--- src/rtl/alu_writeback_stage.sv ---
// Registered writeback stage after the 8-bit adder: one-entry output buffer,
// accumulator, {Z,N,V,C} status register, branch-condition select and overflow-event counter.
module alu_writeback_stage #(
  parameter int unsigned OVF_CNT_W = 8
) (
  input  logic                 clk,
  input  logic                 rst_n,
  input  logic                 in_valid,
  output logic                 in_ready,
  input  logic [7:0]           in_result,
  input  logic [7:0]           in_flags,
  input  logic                 in_wr_acc,
  input  logic [3:0]           in_flag_mask,
  input  logic                 sr_clr,
  input  logic [2:0]           cond_sel,
  output logic                 cond_taken,
  output logic                 out_valid,
  input  logic                 out_ready,
  output logic [7:0]           out_result,
  output logic [3:0]           out_flags,
  output logic [7:0]           acc,
  output logic [3:0]           sr,
  output logic [OVF_CNT_W-1:0] ovf_cnt
);

  localparam int unsigned FLAG_W = 4;
  localparam int unsigned C_BIT  = 0;
  localparam int unsigned V_BIT  = 1;
  localparam int unsigned N_BIT  = 2;
  localparam int unsigned Z_BIT  = 3;

  typedef enum logic {EMPTY = 1'b0, FULL = 1'b1} state_t;

  state_t              state;
  state_t              state_nxt;
  logic                accept;
  logic [FLAG_W-1:0]   new_flags;
  logic                unused_flags;

  assign new_flags    = in_flags[FLAG_W-1:0];
  assign unused_flags = ^in_flags[7:FLAG_W];

  // Buffer may take a new entry when empty or when its current entry leaves this cycle
  assign in_ready  = (state == EMPTY) || out_ready;
  assign accept    = in_valid && in_ready;
  assign out_valid = (state == FULL);

  always_ff @(posedge clk or negedge rst_n) begin
    if (!rst_n) begin
      state <= EMPTY;
    end else begin
      state <= state_nxt;
    end
  end

  always_comb begin
    state_nxt = state;
    case (state)
      EMPTY:   if (accept) state_nxt = FULL;
      FULL:    if (out_ready && !accept) state_nxt = EMPTY;
      default: state_nxt = EMPTY;
    endcase
  end

  always_ff @(posedge clk or negedge rst_n) begin
    if (!rst_n) begin
      out_result <= '0;
      out_flags  <= '0;
      acc        <= '0;
    end else if (accept) begin
      out_result <= in_result;
      out_flags  <= new_flags;
      if (in_wr_acc) acc <= in_result;
    end
  end

  // Clear wins over a same-cycle masked flag update
  always_ff @(posedge clk or negedge rst_n) begin
    if (!rst_n) begin
      sr <= '0;
    end else if (sr_clr) begin
      sr <= '0;
    end else if (accept) begin
      sr <= (sr & ~in_flag_mask) | (new_flags & in_flag_mask);
    end
  end

  always_ff @(posedge clk or negedge rst_n) begin
    if (!rst_n) begin
      ovf_cnt <= '0;
    end else if (accept && new_flags[V_BIT] && (ovf_cnt != {OVF_CNT_W{1'b1}})) begin
      ovf_cnt <= ovf_cnt + OVF_CNT_W'(1);
    end
  end

  // Branch conditions look only at the committed SR
  always_comb begin
    cond_taken = 1'b1;
    case (cond_sel)
      3'd0:    cond_taken = 1'b1;
      3'd1:    cond_taken = sr[Z_BIT];
      3'd2:    cond_taken = !sr[Z_BIT];
      3'd3:    cond_taken = sr[C_BIT];
      3'd4:    cond_taken = !sr[C_BIT];
      3'd5:    cond_taken = sr[N_BIT];
      3'd6:    cond_taken = sr[V_BIT];
      3'd7:    cond_taken = sr[N_BIT] ^ sr[V_BIT];
      default: cond_taken = 1'b1;
    endcase
  end

endmodule

--- config.mk ---
export PLATFORM = asap7
export DESIGN_NAME = alu_writeback_stage
export DESIGN_NICKNAME = d
export VERILOG_FILES = /design/src/rtl/alu_writeback_stage.sv
export SDC_FILE = /design/constraint.sdc
export NUM_CORES = 1
export LEC_CHECK = 0
export ABC_AREA = 1
export BUFFER_PORTS_ARGS = -buffer_cell BUFx2_ASAP7_75t_R
export CORE_ASPECT_RATIO = 1.2
export CORE_MARGIN = 1
export CORE_UTILIZATION = 55
export CORNER = WC
export DETAILED_ROUTE_END_ITERATION = 8
export MAX_ROUTING_LAYER = M5
export PLACE_DENSITY = 0.86
export SKIP_CTS_REPAIR_TIMING = 1
export SYNTH_ARGS = -nofsm -noshare
export SYNTH_HDL_FRONTEND = slang
export SYNTH_SLANG_ARGS = --single-unit
--- constraint.sdc ---
# times in ps, capacitances in fF
create_clock -name clk -period 887 [get_ports clk]
set_input_delay 44.35 -clock clk [delete_from_list [all_inputs] [get_ports clk]]
set_output_delay 44.35 -clock clk [all_outputs]
set_load 0.5 [all_outputs]
Word-level counts from Yosys, hierarchy flattened
Index checks and enable logic that the tools add are counted.

word-level totals
  flip-flop bits (word level) = 33
  bits in latches = 0
  memory bits (writable) = 0
  ROM bits = 0
  input port bits = 29
  output and inout port bits = 35
  word-level logic and storage cells = 38
  memories kept = 0

operators by class
  $add $sub $neg = 1
  multiply operators = 0
  divide/modulo/power cells = 0
  magnitude comparators = 0
  equal/unequal tests = 8
  shift operators = 0
  muxes and demuxes = 6
  bitwise operators = 6
  reductions and logical operators = 11

operators by type and width
  kind                                           number
  == test 3 bit, second input constant           4
  adder 8 x 1 -> 8 bit, second input constant    1
  AND 4 bit                                      2
  2-to-1 mux 4 bit                               2
  inequality test 8 bit, second input constant   1
  one-hot mux 1 bit (8 select lines)             1
  == test 3 x 2 -> 1 bit, second input constant  2
  logical AND 1 bit                              4
  NOT 4 bit                                      1
  bitwise OR 4 bit                               1
  == test 3 x 1 -> 1 bit, second input constant  1
  logical NOT 1 bit                              3
  logical NOT 3 bit                              1
  2-to-1 mux 1 bit                               2
  one-hot mux 1 bit (2 select lines)             1
  AND reduction 2 bit                            1
  nonzero test 2 bit                             1
  logical OR 1 bit                               1
  NOT 1 bit                                      1
  bitwise XOR 1 bit                              1

Depth between registers and ports, before layout
Gate-level depths: netlist of run 1.

  depth after elaboration = 7
  mapped depth = 7
  gate-level depth less buffers = 7

Worst setup path after synthesis of run 1
OpenSTA, ideal clock, no wires.

  kind = reg2reg
  start point = reg ovf_cnt[1]
  end point = reg ovf_cnt[6]
  library setup time = 35.9 ps
  arrival time = 288.3 ps
  required time = 851.1 ps
  path slack = 562.8 ps
  stages on the path, launching flop included = 8
  path buffers = 0
  clock period less this slack = 324.2 ps
  cell sequence = DFFASRHQNx1 NOR2x2 NAND2x2 NOR2x2 NOR2x2 INVx4 NAND2x1 NAND2x1

on the way
  cells in the longest elaborated chain, start to end = 2
  elaborated cells between the ends (all ways) = 3
  those cells by class = add/sub: 1; eq/ne: 1; reduce/logical: 1

RTL lines
  what                                                          RTL line  source
  start, declared                                               23        output logic [OVF_CNT_W-1:0] ovf_cnt
  start signal, assigned                                        92        ovf_cnt <= ovf_cnt + OVF_CNT_W'(1);
  branches (longest 2 deep; another with adder 8 x 1 -> 8 bit)  -

Several ways; the timed one is not identified.
A chain may end at the register's enable or synchronous reset.

Worst setup path after layout of run 1
  start point = reg state (netlist: out_valid)
  end point = reg ovf_cnt[6]

on the way
  cells in the longest elaborated chain, start to end = 5

RTL lines
  what                             RTL line  source
  start, declared                  34        state_t state;
  start signal, assigned           52        state <= state_nxt;
  NOT 1 bit                        -
  logical OR 1 bit                 44        assign in_ready = (state == EMPTY) || out_ready;
  logical AND 1 bit                45        assign accept = in_valid && in_ready;
  logical AND 1 bit (2 in series)  91        end else if (accept && new_flags[V_BIT] && (ovf_cnt != {OVF_CNT_W{1'b1}})) begin

Every way passes these cells.

==> results summary, run 1 <==
The floorplan step defined a core boundary enclosing 44.5 um^2. Among the stages of the critical path, the cell type that occurs most often is NAND2x1_ASAP7_75t_R. Setup repair after global routing left no endpoint under its margin. Tracing the worst setup path back leads to its startpoint at out_valid. The insertion delay to the later sink of the worst-skew pair came out at 74 ps. The antenna diode count came out at 0. In this run the remaining antenna-violating nets after routing total 0. The portion of the clock cycle consumed by the worst path in the final layout came out at 47.5%. The detailed router put a total of 155 um of wire on M2.

The sum of negative setup slack came out at 0 ps. The cell type contributing the most total cell area after synthesis is DFFASRHQNx1_ASAP7_75t_R. The upper clock frequency limit is 2370 MHz.

After synthesis, the most frequently instantiated cells are 41 x INVx1_ASAP7_75t_R, 33 x DFFASRHQNx1_ASAP7_75t_R, 22 x AO21x1_ASAP7_75t_R, 21 x NOR2x1_ASAP7_75t_R, 10 x AND3x1_ASAP7_75t_R. The maximum resistive drop on vdd is 0.000705 V. The average via count per standard cell is 5.33.

Clock tree synthesis inserted a total of 5 buffers. Counting flops and latches in the post-synthesis netlist gives 33. The post-layout minimum cycle time is 422 ps. For the worst setup path, the data arrival time is 469 ps.

Among all stages on the critical path, the largest delay is contributed by OA21x2_ASAP7_75t_R. Synthesis produced a netlist whose cell count is 182. The highest routing layer actually used is M5. The clock-pin slew on the worst setup and hold paths is 45 ps. The final count of hold timing violations came out at 1.

The net count reported at finish came out at 321. The final layout contains routed wiring with a total length of 457 um. The first TritonRoute pass finished after 2 iterations. Compared with the post-synthesis result, the final layout area differs by 34.2%. The length of routed M3 wiring came out at 229 um. The total of fill cells in the finished design came out at 234. The DRC violations left is 0.

The max-cap violation count is 0. The last weighted congestion value of the routability-driven placer is 0.545. In this run the mean area of a mapped cell was 0.138 um^2. The maximum level of the CTS H-tree came out at 2. The checks that failed: hold timing. The fraction of registers with async set/reset came out at 100%. The die area came out at 76.9 um^2. In this run the worst hold path is classified as in -> async. The largest net degree at the start of global routing came out at 34.

The worst clock skew on the final layout is 6.83 ps. The worst slack after detailed placement came out at 469 ps. Counting distinct cell types in the post-synthesis netlist gives 26. The wire length of the first global-routing pass is 733 um. The dominant synthesized flop cell is DFFASRHQNx1_ASAP7_75t_R. The critical path endpoint category is a flop. The max-slew headroom at the worst pin is 33.2%. The critical path goes through OA21x2 > NAND2x2 > NOR2x2 > INVx4 > NAND2x1 > NAND2x1. The total length of routed M4 wires came out at 38 um. For the pin with the worst max-slew slack, the measured transition is 214 ps.

After synthesis, the cell types taking the most area are DFFASRHQNx1_ASAP7_75t_R 50%, AO21x1_ASAP7_75t_R 7.7%, NOR2x1_ASAP7_75t_R 7.3%, INVx1_ASAP7_75t_R 7.1%, AND3x1_ASAP7_75t_R 3.5%. The worst endpoint required time came out at 935 ps. CTS saw 33 sinks. The most common cell in the synthesized netlist is INVx1_ASAP7_75t_R. The via count of the first global-routing pass came out at 1787. The fraction of final layout cells sized beyond drive strength 1 came out at 35.8%.

The largest fanout on the critical path is 29. Across every metal layer, demand over resource in global routing totals 9.69%. The number of buffers on the longest clock path is 2. The max-slew violation total from the final report came out at 0. The number of top-level pins came out at 64.

Input and output buffers added on the ports amount to 59. The number of synthesis warnings came out at 1. The average wire length per cell after detail routing came out at 1.32 um. The tree is rooted in a BUFx2_ASAP7_75t_R. The row count came out at 27. The initial core utilization came out at 56.5%. The detailed placer's ending HPWL came out at 358 um. The register area share after synthesis came out at 49.7%. The TritonCTS clock tree is built. The power density over the cells is 2850 mW/mm^2.

The biggest cell delay along the critical path came out at 108 ps. The via total after detailed routing is 1850. The floorplan step set the die width to 8.17 um. The area fraction of the dominant cell type after synthesis came out at 49.7%. The critical path is of the reg -> reg type. The final worst-path setup slack came out at 465 ps. The worst hold slack is -0.373 ps.

The static leakage came out at 0.296 uW. The first routing iteration left 23 violations. The netlist area before placement came out at 25.2 um^2.

The final-report setup violation count is 0. The flow ran to the end, but the final reports show violations. The height of the die came out at 9.41 um. The startpoint class of the critical path is a flop. The startpoint identified for the worst register-to-register timing path is out_valid.

The global-route congestion overflow total is 0.
per-layer routing:
metal | vias to the layer above | global-route usage [%]
M7 | - | -
M6 | 0 | -
M5 | 0 | 4.07
M4 | 41 | 2.80
M3 | 116 | 15.5
M2 | 950 | 14.0
M1 | 743 | -
power breakdown:
| part | switching [uW] | internal [uW] | total, uW | leakage [uW] |
|---|---|---|---|---|
| logic | 17.8 | 18.7 | 36.7 | 0.211 |
| clock network | 10.4 | 7.03 | 17.4 | 0.00754 |
| registers | 5.25 | 36.9 | 42.2 | 0.0778 |
layout by cell type (no fill, tap or decap), types with 5 or more instances in the layout:
cell,count
BUFx2_ASAP7_75t_R,83
INVx1_ASAP7_75t_R,41
DFFASRHQNx1_ASAP7_75t_R,33
TIEHIx1_ASAP7_75t_R,33
AO21x1_ASAP7_75t_R,22
NOR2x1_ASAP7_75t_R,21
AND3x1_ASAP7_75t_R,10
NAND2x1_ASAP7_75t_R,9
OA21x2_ASAP7_75t_R,7
AOI21x1_ASAP7_75t_R,6
OAI21x1_ASAP7_75t_R,5
stage by stage:
stage          util [%]  power (uW)  area [um^2]  std cells  hold WS, ps
3_5_place_dp       71.9        78.9         32.0        323         79.7
3_3_place_gp       71.9        78.2         32.0        323         79.0
5_1_grt            75.9         100         33.8        347         1.60
2_1_floorplan         -        67.3         26.6        214         16.1
6_report           75.9        96.3         33.8        347       -0.373
4_1_cts            73.3        96.0         32.6        331        -8.17
flip-flops by register name, indices dropped and copies added, names as in the netlist:
register	count
out_result	8
acc	8
out_valid	1
sr	4
out_flags	4
ovf_cnt	8
kinds of logic after synthesis:
logic type / share of synthesized area, %
XOR/XNOR: 3.19
flip-flops: 49.7
buffers and inverters: 9.97
other: 0.174
AO/OA/AOI/OAI: 16.8
AND/OR/NAND/NOR: 20.2
worst max-delay path, delay by kind of cell (launching register included):
kind | cells | cell delay, ps
and+or+nand+nor | 4 | 150
AOI/OAI and AO/OA | 1 | 108
DFF | 1 | 107
buffers and inverters | 1 | 27
path summary, 6_finish.rpt:
| kind | endpoint | slack (ps) | cells past startpoint |
|---|---|---|---|
| min in group clk | sr[2] | 6 | 3 |
| min reg2reg | out_flags[3] | 82 | 1 |
| min | out_result[4] | -0.4 | 1 |
| max in group asynchronous | out_flags[3] | 832 | 1 |
| max reg2reg | ovf_cnt[6] | 465 | 6 |
| max | ovf_cnt[6] | 465 | 6 |
final cells by class:
class | count | area, um^2 | area share (%)
Sequential cell | 33 | 12.5 | 37.1
Multi-Input combinational cell | 99 | 10.1 | 29.9
Timing Repair Buffer | 75 | 5.47 | 16.2
Inverter | 45 | 2.08 | 6.18
Tap cell | 54 | 1.57 | 4.67
Tie cell | 33 | 1.44 | 4.28
Clock buffer | 8 | 0.583 | 1.73
(Power assumes the default switching activity.)
==> inputs of run 2 (changes only) <==
- CORE_UTILIZATION: 55 -> 47
- PLACE_DENSITY: 0.86 -> 0.78
- clock period: 887 -> 350 ps (I/O delays scaled with it)
==> results summary, run 2 (synthesized netlist as in run 1, its figures left out) <==
The final worst-path setup slack was -0.228 ps (-466 ps). The total placed cells including tap cells is 334 (+3.4%). Compared with the post-synthesis result, the final layout area differs by 45.2%. The last weighted congestion value of the routability-driven placer is 0.546 (+0.18%). The max-slew violation total from the final report is 0 (unchanged).

Clock tree synthesis selected as its root buffer the cell BUFx2_ASAP7_75t_R. The most frequent standard cell in the layout excluding fill and tap cells is BUFx2_ASAP7_75t_R. The worst hold slack was -5.65 ps (-5.28 ps). The number of nets with antenna violations after detailed routing is 0 (unchanged).

The post-detailed-placement cell area came out at 32.7 um^2 (+2.2%). The maximum level of the CTS H-tree is 2 (unchanged). The number of buffers added by the clock tree synthesis step is 5 (unchanged). The top cell types in the final layout, fill and taps aside, are 110 x BUFx2_ASAP7_75t_R, 41 x INVx1_ASAP7_75t_R, 33 x DFFASRHQNx1_ASAP7_75t_R, 33 x TIEHIx1_ASAP7_75t_R, 22 x AO21x1_ASAP7_75t_R. The final core area utilization came out at 70.2% (-5.6 points). The die area came out at 86.9 um^2 (+13%). The height of the die is 10.0 um (+6.4%). The fraction of final layout cells sized beyond drive strength 1 is 42.2% (+6.3 points). The max-slew headroom at the worst pin is 31.0% (-2.2 points). The final count of hold timing violations is 7 (+6). The worst clock skew on the final layout came out at 7.06 ps (+0.224 ps).

The endpoint arrival time on the critical path is 333 ps (-137 ps). The detailed placer's ending HPWL is 356 um (-0.50%). The average via count per standard cell came out at 5.11 (-4.1%). The static leakage is 0.339 uW (+15%). The number of DRC markers after the initial detailed-route iteration came out at 25 (+8.7%). The flow ran to the end, but the final reports show violations. The startpoint class of the critical path is a flop. The TritonCTS clock tree is built. The critical path in this run is classified as reg -> out. The largest net degree at the start of global routing came out at 34 (unchanged). The row count is 29 (+7.4%). The clock-pin slew on the worst setup and hold paths is 47 ps (+2 ps). The path class of the tightest hold or removal check is in -> async. The portion of the clock cycle consumed by the worst path in the final layout is 100%. The average wire length per cell after detail routing is 1.27 um (-3.8%). The max-cap violation count is 0 (unchanged). The width of the die is 8.68 um (+6.2%). The post-layout minimum cycle time came out at 350 ps. The antenna diode count came out at 0 (unchanged). The total iterations of the first detailed-routing run came out at 2 (unchanged). The initial core utilization was 48.4% (-8.2 points).

The wire length of the first global-routing pass is 723 um (-1.4%). The via count of the first global-routing pass is 1745 (-2.4%). The number of buffer cells added on primary ports is 59 (unchanged). The worst reg-to-reg setup slack came out at 15 ps (-451 ps). The maximum resistive drop on vdd is 0.00174 V (+150%). The final-report setup violation count is 1 (+1). The insertion delay to the later sink of the worst-skew pair is 74 ps (about the same). The number of standard cells in the layout, taps in and fillers out came out at 383 (+10%). The largest fanout on the critical path is 3 (-90%). The number of top-level pins came out at 64 (unchanged). The power density over the cells is 7120 mW/mm^2 (+150%). The number of cells on the worst reg-to-reg path came out at 7 (+1). The worst endpoint required time is 333 ps (-602 ps). The slew at the pin closest to its max-slew limit came out at 221 ps (+7.07 ps). Setup repair after global routing could not meet its margin everywhere. The via total after detailed routing is 1959 (+5.9%). The checks that failed: hold timing, setup timing. The sink count of the clock tree came out at 33 (unchanged). The post-layout instance area came out at 36.5 um^2 (+8.2%).

The core region area came out at 52.0 um^2 (+17%). The largest registers in the layout are acc (8), out_result (8), ovf_cnt (8). The aggregate routed wire length came to 485 um (+6.1%). The DRC violations left is 0 (unchanged). The net count reported at finish is 353 (+10%).

The total routing usage reported by global routing came to 8.39% (-1.3 points). The total of fill cells in the finished design was 285 (+22%). The upper clock frequency limit came out at 2860 MHz. The global-route congestion overflow total is 0 (unchanged). The number of buffers on the longest clock path came out at 2 (unchanged). The critical path endpoint category is an output pin.
run 2: cell types whose count changed in the layout (fill, tap and decap cells not counted):
cell and change:
BUFx8_ASAP7_75t_R +1, BUFx3_ASAP7_75t_R +2, INVx3_ASAP7_75t_R +1, BUFx12f_ASAP7_75t_R +1, BUFx2_ASAP7_75t_R +27
run 2: per-stage QoR:
step           power (uW)  setup TNS, ps  setup slack [ps]
3_3_place_gp          202              0              11.3
2_1_floorplan         170              0              25.8
5_1_grt               271          -13.8             -13.8
3_5_place_dp          204              0              8.86
4_1_cts               253          -15.7             -13.6
6_report              260         -0.228            -0.228
run 2: per-layer routing:
layer	track usage, %	vias up	wire, um
M1	-	807	-
M2	12.8	1017	179
M3	12.7	95	240
M4	2.53	40	32
M5	3.67	0	33
M6	-	0	0
M7	-	-	0
run 2: critical path, stage by stage, from the launching register on:
cell                     delay [ps]
DFFASRHQNx1_ASAP7_75t_R         106
INVx1_ASAP7_75t_R                26
AND3x1_ASAP7_75t_R               39
AO21x1_ASAP7_75t_R               28
AOI21x1_ASAP7_75t_R              17
NAND2x1_ASAP7_75t_R              18
BUFx3_ASAP7_75t_R                25
run 2: final cells by class:
class	instances	area (um^2)	area share, %
inverter	45	2.08	5.71
timing repair buffer	107	8.02	22.0
clock inverter	1	0.0729	0.200
sequential	33	12.5	34.3
tap	58	1.69	4.63
clock buffer	7	0.612	1.68
multi-input combinational	99	10.1	27.6
tie	33	1.44	3.95
run 2: power by group:
group          internal (uW)  switching, uW  leakage, uW
registers               93.4           11.9       0.0778
clock network           22.0           27.6       0.0100
logic                   55.9           49.0        0.251
total                    171           88.5        0.339
run 2: path summary, 6_finish.rpt:
| check | start | to |
|---|---|---|
| worst min register to register | out_flags[3] | out_flags[3] |
| max in group asynchronous | rst_n | ovf_cnt[4] |
| worst max register to register | ovf_cnt[0] | ovf_cnt[6] |
| min in group clk | sr_clr | sr[2] |
| worst max-delay path | sr[0] | cond_taken |
| worst min-delay path | rst_n | out_result[4] |
==> inputs of run 3 (changes only) <==
- CELL_PAD_IN_SITES_DETAIL_PLACEMENT: not set -> 1
- CELL_PAD_IN_SITES_GLOBAL_PLACEMENT: not set -> 1
- CORE_UTILIZATION: 47 -> 36
- PLACE_DENSITY: 0.78 -> not set
- PLACE_DENSITY_LB_ADDON: not set -> 0.1
==> results summary, run 3 (synthesized netlist as in run 1, its figures left out) <==
The number of buffers added by the clock tree synthesis step came out at 5 (unchanged). The via count of the first global-routing pass is 1914 (+9.7%). The maximum resistive drop on vdd is 0.00174 V (+0.17%). The net count reported at finish is 355 (+0.57%). STA classifies the critical path endpoint as an output pin. The average via count per standard cell is 5.13 (+0.25%). The wire length of the first global-routing pass came to 841 um (+16%). The combined buffer and inverter count along the critical path was 2 (unchanged). The number of standard cells in the layout, taps in and fillers out is 391 (+2.1%). TritonCTS built the clock tree.

The max-slew headroom at the worst pin is 30.5% (-0.51 points). The post-layout minimum cycle time is 354 ps (+3.58 ps). The antenna diode count is 0 (unchanged). The worst hold slack was -0.696 ps (+4.95 ps).

The global-route congestion overflow total came to 0 (unchanged). Traced cell by cell, the critical path runs through INVx1 > AND3x1 > AO21x1 > AOI21x1 > NAND2x1 > BUFx3. The row count is 33 (+14%). The switching power total came to 88.0 uW (-0.55%).

The number of buffers on the longest clock path came out at 2 (unchanged). The run finished, with violations left. The total of fill cells in the finished design is 524 (+84%). The average wire length per cell after detail routing was 1.38 um (+8.9%). In the layout the commonest cells are 110 x BUFx2_ASAP7_75t_R, 41 x INVx1_ASAP7_75t_R, 33 x DFFASRHQNx1_ASAP7_75t_R, 33 x TIEHIx1_ASAP7_75t_R, 22 x AO21x1_ASAP7_75t_R. The portion of the clock cycle consumed by the worst path in the final layout is 101% (+1.0 points). Setup repair after global routing could not meet its margin everywhere. The core region area is 67.4 um^2 (+30%). The switching part of the total power is 33.9% (-0.10 points).

The final count of hold timing violations is 1 (-6). The number of nets with antenna violations after detailed routing is 0 (unchanged). The final reports fail on hold timing, setup timing.

The total iterations of the first detailed-routing run is 2 (unchanged). The worst setup path is launched from a flop. The biggest cell delay along the critical path came out at 108 ps (+2 ps). The fraction of final layout cells sized beyond drive strength 1 is 42.2% (unchanged). The number of DRC markers after the initial detailed-route iteration is 22 (-12%). The kind of cell adding the most delay to the critical path is flip-flops. The DRC violations left came out at 0 (unchanged). The slew at the pin closest to its max-slew limit is 222 ps (+1.64 ps).

The worst endpoint required time came out at 333 ps (about the same). The insertion delay to the later sink of the worst-skew pair came to 74 ps (about the same). The maximum level of the CTS H-tree came to 2 (unchanged).

The power density over the cells came to 7070 mW/mm^2 (-0.69%). The buffer cell driving the clock tree root is BUFx2_ASAP7_75t_R. The aggregate routed wire length is 539 um (+11%).

The static leakage came out at 0.338 uW (-0.44%). In the final layout, the registers with the most flip-flops are acc (8), out_result (8), ovf_cnt (8). The largest net degree at the start of global routing came to 34 (unchanged). The final core area utilization came out at 54.5% (-16 points).

The final-report setup violation count came out at 1 (unchanged). The worst clock skew on the final layout is 7.18 ps (+0.129 ps). The cell at the slowest stage of the critical path is DFFASRHQNx1_ASAP7_75t_R.

The max-cap violation count is 0 (unchanged). The initial core utilization came out at 37.3% (-11 points). The sink count of the clock tree is 33 (unchanged). The upper clock frequency limit is 2830 MHz (-1.0%). The total routing usage reported by global routing came out at 8.05% (-0.33 points). The clock-pin slew on the worst setup and hold paths came to 46 ps (about the same).

The via total after detailed routing is 2005 (+2.3%). The worst hold path class is in -> async. The final worst-path setup slack is -3.81 ps (-3.58 ps). The area growth from synthesis to final layout is 45.9%. The last weighted congestion value of the routability-driven placer is 0.551 (+1.0%). The die area came out at 107 um^2 (+24%).

The worst setup path is of the reg -> out kind. The detailed placer's ending HPWL came out at 406 um (+14%). The design internal power is 171 uW (-0.10%). The number of top-level pins is 64 (unchanged).

The number of buffer cells added on primary ports is 59 (unchanged). The height of the die came to 11.2 um (+11%). The proportion of power drawn by flip-flops and latches is 40.4% (about the same). The width of the die came to 9.63 um (+11%).

The sum of negative setup slack was -3.81 ps (-3.58 ps). The fraction of power consumed by the clock network came out at 18.3% (-0.7 points). The max-slew violation total from the final report is 0 (unchanged). The endpoint arrival time on the critical path came out at 336 ps (+4 ps). The most frequent standard cell in the layout excluding fill and tap cells is BUFx2_ASAP7_75t_R. The largest fanout on the critical path is 3 (unchanged). The combinational share of power is 41.3% (+0.9 points). The total placed cells including tap cells is 344 (+3.0%).
run 3: cell count changes in the layout (fill, tap and decap cells not counted), sizes merged:
cell	change
BUF	+1
INV	-1
run 3: worst paths after layout:
check | from | end | slack (ps) | cells after the start
min in group clk | sr_clr | sr[3] | 3 | 4
max | sr[0] | cond_taken | -4 | 6
max in group asynchronous | rst_n | ovf_cnt[3] | 295 | 2
min | rst_n | ovf_cnt[6] | -0.7 | 2
max reg2reg | out_valid | acc[2] | 18 | 5
min reg2reg | out_flags[2] | out_flags[2] | 84 | 1
run 3: area by class of cell:
type / count / area (um^2) / share of cell area [%]
clock buffer: 6 / 0.569 / 1.55
inverter: 45 / 2.08 / 5.68
multi-input combinational: 99 / 10.1 / 27.5
sequential: 33 / 12.5 / 34.1
tap: 66 / 1.92 / 5.25
tie: 33 / 1.44 / 3.93
timing repair buffer: 109 / 8.06 / 22.0
run 3: power groups by stage:
stage          logic [uW]  clock network, uW  registers, uW
2_1_floorplan        62.5                  0            108
3_3_place_gp         98.3                  0            107
3_5_place_dp         99.1                  0            107
4_1_cts              99.7               49.1            105
5_1_grt               114               50.9            106
6_report              107               47.5            105
run 3: routing by layer:
layer	global-route usage [%]	up-vias	wire [um]
M7	-	-	0
M6	-	0	0
M5	2.57	0	28
M4	2.36	42	37
M3	13.0	86	279
M2	12.2	1068	193
M1	-	809	-
run 3: stage by stage:
step / cell area (um^2) / power (uW) / worst slack (ps)
finish: 36.7 / 260 / -3.81
floorplan: 26.6 / 170 / 25.8
global route: 36.7 / 271 / -24.1
CTS: 33.7 / 254 / -22.5
global placement: 33.1 / 205 / 15.0
detailed placement: 33.1 / 207 / 13.0
